[config.mk]
export PLATFORM = ihp-sg13g2
export DESIGN_NAME = apb_reg_completer
export DESIGN_NICKNAME = d
export VERILOG_FILES = /design/src/rtl/apb_reg_completer.sv
export SDC_FILE = /design/constraint.sdc
export NUM_CORES = 1
export LEC_CHECK = 0
export BUFFER_PORTS_ARGS = -buffer_cell sg13g2_buf_2
export CAP_MARGIN = 10
export CORE_MARGIN = 20
export CORE_UTILIZATION = 56
export CTS_BUF_LIST = sg13g2_buf_8
export DETAILED_ROUTE_END_ITERATION = 8
export HOLD_SLACK_MARGIN = 0.1
export PLACE_DENSITY_LB_ADDON = 0.3
export SLEW_MARGIN = 5
export SYNTH_ARGS = -nofsm -noshare
export SYNTH_HDL_FRONTEND = slang
export SYNTH_SLANG_ARGS = --single-unit
[constraint.sdc]
create_clock -name s_apb_pclk_i -period 1.9 [get_ports s_apb_pclk_i]
set_input_delay 0.38 -clock s_apb_pclk_i [delete_from_list [all_inputs] [get_ports s_apb_pclk_i]]
set_output_delay 0.38 -clock s_apb_pclk_i [all_outputs]
set_load 0.1 [all_outputs]
[src/rtl/apb_reg_completer.sv]
// APB3 completer front-end driving a single-cycle strobe register port.
// Handles setup latching, wait states, address errors and ready timeout.
//
// Ports:
//   s_apb_*      APB3 completer side (pclk, async active-low presetn)
//   reg_addr_o   latched register address (paddr[REG_AW-1:0])
//   reg_*_en_o   one-cycle read/write strobes, the only qualifiers
//   reg_*_data   write data out / read data in (valid with reg_ready_i)
//   reg_ready_i  peripheral completion
module apb_reg_completer #(
  parameter int APB_AW     = 32,
  parameter int APB_DW     = 32,
  parameter int REG_AW     = 8,
  parameter int ADDR_RANGE = 'h100,
  parameter int TIMEOUT    = 16
) (
  input  logic              s_apb_pclk_i,
  input  logic              s_apb_presetn_i,
  input  logic              s_apb_psel_i,
  input  logic              s_apb_penable_i,
  input  logic              s_apb_pwrite_i,
  input  logic [APB_AW-1:0] s_apb_paddr_i,
  input  logic [APB_DW-1:0] s_apb_pwdata_i,
  output logic [APB_DW-1:0] s_apb_prdata_o,
  output logic              s_apb_pready_o,
  output logic              s_apb_pslverr_o,
  output logic [REG_AW-1:0] reg_addr_o,
  output logic              reg_write_en_o,
  output logic [APB_DW-1:0] reg_write_data_o,
  output logic              reg_read_en_o,
  input  logic [APB_DW-1:0] reg_read_data_i,
  input  logic              reg_ready_i
);

  typedef enum logic [1:0] {
    IDLE,
    REQ,
    WAIT,
    RESP
  } state_t;

  localparam int CW = (TIMEOUT > 1) ? $clog2(TIMEOUT) : 1;

  state_t            state_q, state_d;
  logic [CW-1:0]     cnt_q, cnt_d;
  logic              err_q, err_d;
  logic              write_q, write_d;
  logic [REG_AW-1:0] addr_q, addr_d;
  logic [APB_DW-1:0] wdata_q, wdata_d;
  logic [APB_DW-1:0] rdata_q, rdata_d;

  logic              setup;
  logic              bad_addr;

  logic [APB_DW-1:0] prdata_d;
  logic              pready_d;
  logic              pslverr_d;
  logic              wr_en_d;
  logic              rd_en_d;

  assign setup    = s_apb_psel_i & ~s_apb_penable_i;
  assign bad_addr = (s_apb_paddr_i >= APB_AW'(ADDR_RANGE))
                  | (s_apb_paddr_i[1:0] != 2'b00);

  always_comb begin
    state_d = state_q;
    cnt_d   = cnt_q;
    err_d   = err_q;
    write_d = write_q;
    addr_d  = addr_q;
    wdata_d = wdata_q;
    rdata_d = rdata_q;
    unique case (state_q)
      IDLE: begin
        if (setup) begin
          write_d = s_apb_pwrite_i;
          addr_d  = s_apb_paddr_i[REG_AW-1:0];
          wdata_d = s_apb_pwdata_i;
          rdata_d = '0;
          if (bad_addr) begin
            err_d   = 1'b1;
            state_d = RESP;
          end else begin
            state_d = REQ;
          end
        end
      end
      REQ: begin
        cnt_d = CW'(TIMEOUT - 1);
        if (!s_apb_psel_i) begin
          state_d = IDLE;
        end else if (reg_ready_i) begin
          rdata_d = reg_read_data_i;
          state_d = RESP;
        end else begin
          state_d = WAIT;
        end
      end
      WAIT: begin
        if (!s_apb_psel_i) begin
          state_d = IDLE;
        end else if (reg_ready_i) begin
          rdata_d = reg_read_data_i;
          state_d = RESP;
        end else if (cnt_q == '0) begin
          err_d   = 1'b1;
          state_d = RESP;
        end else begin
          cnt_d = cnt_q - 1'b1;
        end
      end
      RESP: begin
        err_d   = 1'b0;
        state_d = IDLE;
      end
    endcase
  end

  // Outputs are flops loaded from the next-state view, so each one is
  // valid in the same cycle the FSM occupies the matching state.
  always_comb begin
    pready_d  = (state_d == RESP);
    pslverr_d = pready_d & err_d;
    prdata_d  = '0;
    if (pready_d && !err_d && !write_d) begin
      prdata_d = rdata_d;
    end
    wr_en_d = (state_d == REQ) & write_d;
    rd_en_d = (state_d == REQ) & ~write_d;
  end

  always_ff @(posedge s_apb_pclk_i or negedge s_apb_presetn_i) begin
    if (!s_apb_presetn_i) begin
      state_q         <= IDLE;
      cnt_q           <= '0;
      err_q           <= 1'b0;
      write_q         <= 1'b0;
      addr_q          <= '0;
      wdata_q         <= '0;
      rdata_q         <= '0;
      s_apb_prdata_o  <= '0;
      s_apb_pready_o  <= 1'b0;
      s_apb_pslverr_o <= 1'b0;
      reg_write_en_o  <= 1'b0;
      reg_read_en_o   <= 1'b0;
    end else begin
      state_q         <= state_d;
      cnt_q           <= cnt_d;
      err_q           <= err_d;
      write_q         <= write_d;
      addr_q          <= addr_d;
      wdata_q         <= wdata_d;
      rdata_q         <= rdata_d;
      s_apb_prdata_o  <= prdata_d;
      s_apb_pready_o  <= pready_d;
      s_apb_pslverr_o <= pslverr_d;
      reg_write_en_o  <= wr_en_d;
      reg_read_en_o   <= rd_en_d;
    end
  end

  assign reg_addr_o       = addr_q;
  assign reg_write_data_o = wdata_q;

endmodule

==> impl_metrics.csv, run 1 <==
group,metric,value,unit
power_and_ir_drop,pwr-share-seq,43.1,%
setup_path,r2r_end,"s_apb_prdata_o[1]",
setup_path,rrSetupSlack,0.39,ns
placement,place_congestion,0.608,
timing,drv_fanout,1,
cells_and_area,final_nets,758,
setup_path,r2r_start,"state_q[0]",
power_and_ir_drop,p_switching,3550,uW
timing,rsz0062_at_grt,"no",
cells_and_area,diodes,0,
power_and_ir_drop,power.internal,7260,uW
timing,fmax,664,MHz
logic_synthesis,syn_inst,400,
clock_network,clk_pin_slew_worst_paths,0.03,ns
logic_synthesis,ys_ff_latch,116,
global_route,antenna_found_initial,0,
power_and_ir_drop,p_comb_share,31.4,%
setup_path,worst_setup_path_start_kind,"register",
placement,port_buffers,177,
floorplan,start_util,59.0,%
global_route,grt-busiest-layer,"Metal2",
setup_path,cp-startpoint,"state_q[0]",
logic_synthesis,ys_types,28,
power_and_ir_drop,powerDensity,905,nW/um^2
clock_network,cts-root-buf,"buf_8",
global_route,grt-ovfl-total,0,
logic_synthesis,synth_flop_cell,"dfrbpq_1",
clock_network,post_cts_resized,0,
outcome,violations,"max-fanout violations",
clock_network,cts_tree,"done",
run,maxCapViolCount,0,
timing,maxSlewViolCount,0,
floorplan,fp.dieW,167,um
global_route,use_metal4,0.226,%
route,wl,19900,um
global_route,first_global_vias,3998,
clock_network,cts.sinks,116,
setup_path,cp.arrival,1.65,ns
global_route,metal3_usage,13.2,%
floorplan,boundaryPins,178,
logic_synthesis,synth.avg_cell_area,22.5,um^2
timing,finalHoldViolations,0,
clock_network,insertion_delay,0.29,ns
power_and_ir_drop,p_leak,0.313,uW
floorplan,core_area,15300,um^2
timing,whs,0.280,ns
clock_network,clk_path_buf_depth,3,
route,vias_per_cell,5.66,
clock_network,cts_max_level,5,
global_route,grt_pass1_wl,29700,um
floorplan,core.rowCount,32,
power_and_ir_drop,netSwitchingFraction,32.8,%
power_and_ir_drop,clkPwrFrac,25.5,%
route,drt-initial-drc-count,196,
setup_path,path_class,"reg -> reg",
clock_network,cts_hold_buf,0,
clock_network,postCtsSetupBuffers,0,
route,avgRoutedWirePerCell,29.9,um
timing,slew_headroom,82.7,%
setup_path,cp-endpoint,"s_apb_prdata_o[1]",
placement,dp_hpwl,15300,um
logic_synthesis,ys_warn_count,1,
logic_synthesis,syn_nets,502,
timing,fin_worst_skew,0.00772,ns
route,ant_nets,0,
setup_path,crit_fanout,8,
setup_path,worstPathRequired,2.05,ns
floorplan,taps,0,
clock_network,cts_inserted_buffers,49,
global_route,grt_use_metal2,26.3,%
route,num_vias,3772,
floorplan,die_h,167,um
timing,worstMarginPinSlew,0.433,ns
logic_synthesis,synthesis.area,9010,um^2
route,drcViolationCount,0,
logic_synthesis,synth_seq_area_share,63.1,%
outcome,status,"finished with violations",
global_route,grt_max_degree,17,
hold_path,hp-start,"s_apb_pwdata_i[31]",
timing,setup_viol,0,
power_and_ir_drop,vdd_drop_max,0.0126,V
timing,fin_crit,1.51,ns
setup_path,end_kind,"register",
timing,finalCritPeriodShare,79.2,%
cells_and_area,drive_above_1_share,39.3,%
hold_path,min_path_type,"in -> reg",
route,firstDrtPassIters,4,
floorplan,die_area,27800,um^2
cells_and_area,area_growth,32.6,%
setup_path,ff2ff_path_depth,5,
timing,fin_tns_setup,0,ns
global_route,track_usage,9.53,%
area by class of cell:
cell class	count	area, um^2
Clock buffer	49	1160
Fill cell	594	3330
Timing Repair Buffer	230	2010
Sequential cell	116	5680
Inverter	69	376
Clock inverter	12	65.3
Multi-Input combinational cell	190	2650
layer usage:
layer / wire, um / up-vias / part of all wire (%)
Metal5: 0 / - / 0
Metal4: 385 / 0 / 1.9
Metal3: 7710 / 68 / 39
Metal2: 11800 / 1761 / 59
Metal1: - / 1943 / -
worst max-delay path, cell delays in order, from the launching register on:
cell and delay, ns:
dfrbpq_1 0.23, xor2_1 0.19, nand3_1 0.40, buf_2 0.25, mux2_1 0.16, nor3_1 0.12
Yosys cell counts, types with 2 or more instances:
cell type    n  area (um^2)
dfrbpq_1   116         5680
a21o_1       3         38.1
a221oi_1     3         43.5
nor4_1       7         76.2
or3_1        2         25.4
nor3_1       4         36.3
nor3_2      28          457
nand3_1      3         27.2
inv_1       69          376
buf_2        4         36.3
mux2_1      74         1340
nand4_1      3         32.7
buf_4        6         87.1
or2_1        2         18.1
o21ai_1     39          354
nand2_1      7         50.8
buf_8        4         94.3
nor2_1       3         21.8
nor2b_1      3         27.2
buf_1       11         79.8
and2_1       2         18.1
cell usage in the layout, fill, tap and decap left out, types with 7 or more instances in the layout:
cell type    n
buf_2      182
dfrbpq_1   116
inv_1       81
mux2_1      74
buf_8       49
buf_1       46
o21ai_1     39
nor3_2      28
nand2_1      7
nor4_1       7
power by group through the flow:
stage               combinational [uW]  clock [uW]  sequential [uW]
floorplan                         1120           0             6210
CTS                               3410        2770             4660
global placement                  3310           0             4660
detailed placement                3380           0             4680
global route                      3550        2890             4720
finish                            3400        2760             4660
how the worst min path moves through the flow:
stage                           end  slack (ns)  cells after the start
2_1_floorplan              cnt_q[3]        0.29                      2
3_3_place_gp               cnt_q[3]        0.30                      2
3_5_place_dp    reg_write_data_o[1]        0.31                      1
4_1_cts        reg_write_data_o[31]        0.27                      2
5_1_grt         reg_write_data_o[6]        0.26                      2
6_report       reg_write_data_o[31]        0.28                      2
state kept, by name, summed over array words and instances (netlist names):
register	cells
reg_write_en_o	1
s_apb_pslverr_o	1
s_apb_prdata_o	32
rdata_q	32
reg_read_en_o	1
cnt_q	4
err_q	1
state_q	2
s_apb_pready_o	1
reg_addr_o	8
write_q	1
reg_write_data_o	32
stage by stage:
stage	cells	instance area (um^2)	utilization, %	power [uW]	setup WS [ns]
after floorplan	400	9010	-	7330	0.656
after global routing	666	11900	78.2	11200	0.284
after global placement	605	10700	70.2	7970	0.386
after CTS	666	11900	78.2	10800	0.371
after detailed placement	605	10700	70.2	8060	0.336
final	666	11900	78.2	10800	0.394
kinds of logic (layout without fill, tap and decap cells):
kind of cell              Yosys count  count (layout)  share of synthesized area, %
AOI/OAI and AO/OA                  47              47                          5.06
xor gates and xnor gates            1               1                         0.161
buffers and inverters              94             360                          7.47
DFF                               116             116                          63.1
muxes                              74              74                          14.9
and+or+nand+nor                    68              68                          9.31
Power figures use the tool's default switching activity.
==> run 2, diff against run 1 <==
- CORE_UTILIZATION: 56 -> 52
- clock period: 1.9 -> 1.46 ns (I/O delays scaled with it)
==> run 2 against run 1 <==
Net effect:
- the run still ends with max-fanout violations unresolved
- wire length down 2.7%
- clock skew down 0.0025 ns
- final area up 1.3%
- sequential cell count unchanged
- die area up 5.8%
- sequential power up 30%
- cell count up 1.1%
- clock-buffer cell count unchanged
- critical path type unchanged
- critical endpoint is now s_apb_prdata_o[20]
- highest routed layer unchanged
==> impl_metrics.csv, run 2 (synthesis results as in run 1) <==
group,metric,value,unit
outcome,status,"finished with violations",
outcome,violations,"max-fanout violations",
setup_path,worstPathRequired,1.61,ns
clock_network,cts.sinks,116,
power_and_ir_drop,power,14100,uW
clock_network,clk_pin_slew_worst_paths,0.02,ns
clock_network,cts_hold_buf,0,
timing,slew_headroom,89.4,%
cells_and_area,area_growth,34.3,%
cells_and_area,nFillCells,742,
route,drcViolationCount,0,
cells_and_area,instances_no_fill,673,
route,wl_metal4,291,um
setup_path,r2r_start,"state_q[0]",
placement,port_buffers,177,
cells_and_area,diodes,0,
hold_path,hp-start,"s_apb_pwdata_i[4]",
cells_and_area,drive_above_1_share,41.0,%
route,vias_per_cell,5.50,
route,ant_nets,0,
floorplan,fp.dieW,172,um
timing,worstMarginPinSlew,0.265,ns
hold_path,min_to,"reg_write_data_o[4]",
placement,dp_cells,612,
route,drt-initial-drc-count,141,
floorplan,die_area,29400,um^2
cells_and_area,final_nets,765,
setup_path,rrSetupSlack,0.1,ns
clock_network,cts_max_level,5,
timing,drv_fanout,1,
cells_and_area,utilization,71.8,%
clock_network,post_cts_resized,0,
hold_path,hold_depth,2,
timing,setup_viol,0,
timing,rsz0062_at_grt,"no",
clock_network,cts-root-buf,"buf_8",
power_and_ir_drop,powerDensity,1170,nW/um^2
hold_path,min_path_type,"in -> reg",
route,wl_metal3,8430,um
timing,fin_worst_skew,0.00523,ns
clock_network,cts_tree,"done",
floorplan,die_h,172,um
floorplan,start_util,53.5,%
power_and_ir_drop,p_leak,0.397,uW
cells_and_area,multi_input_area,2650,um^2
setup_path,path_class,"reg -> reg",
route,metal2_length,10600,um
route,avgRoutedWirePerCell,28.7,um
power_and_ir_drop,vdd_drop_max,0.0131,V
cells_and_area,seq_area,5680,um^2
global_route,grt_max_degree,17,
timing,fin_tns_setup,0,ns
setup_path,ff2ff_path_depth,6,
placement,place_congestion,0.514,
cells_and_area,layout_commonest_cell,"buf_2",
setup_path,worst_setup_path_start_kind,"register",
placement,dp_hpwl,15100,um
timing,finalCritPeriodShare,93.2,%
global_route,grt-ovfl-total,0,
setup_path,r2r_end,"s_apb_prdata_o[20]",
clock_network,cts_inserted_buffers,49,
floorplan,taps,0,
global_route,antenna_found_initial,0,
floorplan,boundaryPins,178,
floorplan,core_area,16800,um^2
timing,maxSlewViolCount,0,
setup_path,cp.arrival,1.51,ns
route,firstDrtPassIters,4,
global_route,first_global_vias,3962,
clock_network,insertion_delay,0.29,ns
clock_network,clk_path_buf_depth,3,
route,wl,19300,um
setup_path,end_kind,"register",
global_route,grt_pass1_wl,28700,um
cells_and_area,final_cell_mix,"189 x buf_2, 116 x dfrbpq_1, 81 x inv_1",
route,num_vias,3702,
floorplan,core.rowCount,34,
timing,fin_crit,1.36,ns
timing,finalHoldViolations,0,
timing,fmax,735,MHz
global_route,track_usage,8.86,%
clock_network,postCtsSetupBuffers,0,
setup_path,crit_fanout,8,
run,maxCapViolCount,0,
-- run 2: metal layers --
metal   part of all wire, %  track usage [%]
Metal2                   55             23.4
Metal4                  1.5                0
Metal3                   44             13.3
Metal5                    0                0
-- run 2: final cells by class --
class / count / share of cell area [%]
sequential: 116 / 47.0
multi-input combinational: 190 / 21.9
timing repair buffer: 237 / 17.9
clock buffer: 49 / 9.56
inverter: 69 / 3.11
clock inverter: 12 / 0.540
-- run 2: worst max-delay path, stage by stage, from the launching register on --
cell	delay (ns)
dfrbpq_1	0.23
xor2_1	0.19
nand3_1	0.17
buf_1	0.19
buf_2	0.18
mux2_1	0.18
nor3_2	0.10
-- run 2: report_power, final --
group | switching (uW) | internal [uW]
sequential | 300 | 5770
clock | 1110 | 2470
combinational | 3190 | 1280
total | 4600 | 9520
-- run 2: stage by stage --
step                hold WS (ns)  setup slack [ns]  instance area [um^2]
global route               0.168           0.00711                 12100
global placement           0.305             0.151                 10900
detailed placement         0.310             0.120                 10900
CTS                        0.175            0.0875                 12100
floorplan                  0.286             0.304                  9010
finish                     0.191            0.0997                 12100
-- run 2: worst max path at each step --
stage	startpoint	end	cells past startpoint
global placement	state_q[0]	s_apb_prdata_o[27]	6
detailed placement	state_q[0]	s_apb_prdata_o[20]	6
global route	state_q[0]	s_apb_prdata_o[20]	6
floorplan	s_apb_penable_i	reg_addr_o[2]	6
CTS	state_q[0]	s_apb_prdata_o[20]	6
finish	state_q[0]	s_apb_prdata_o[20]	6
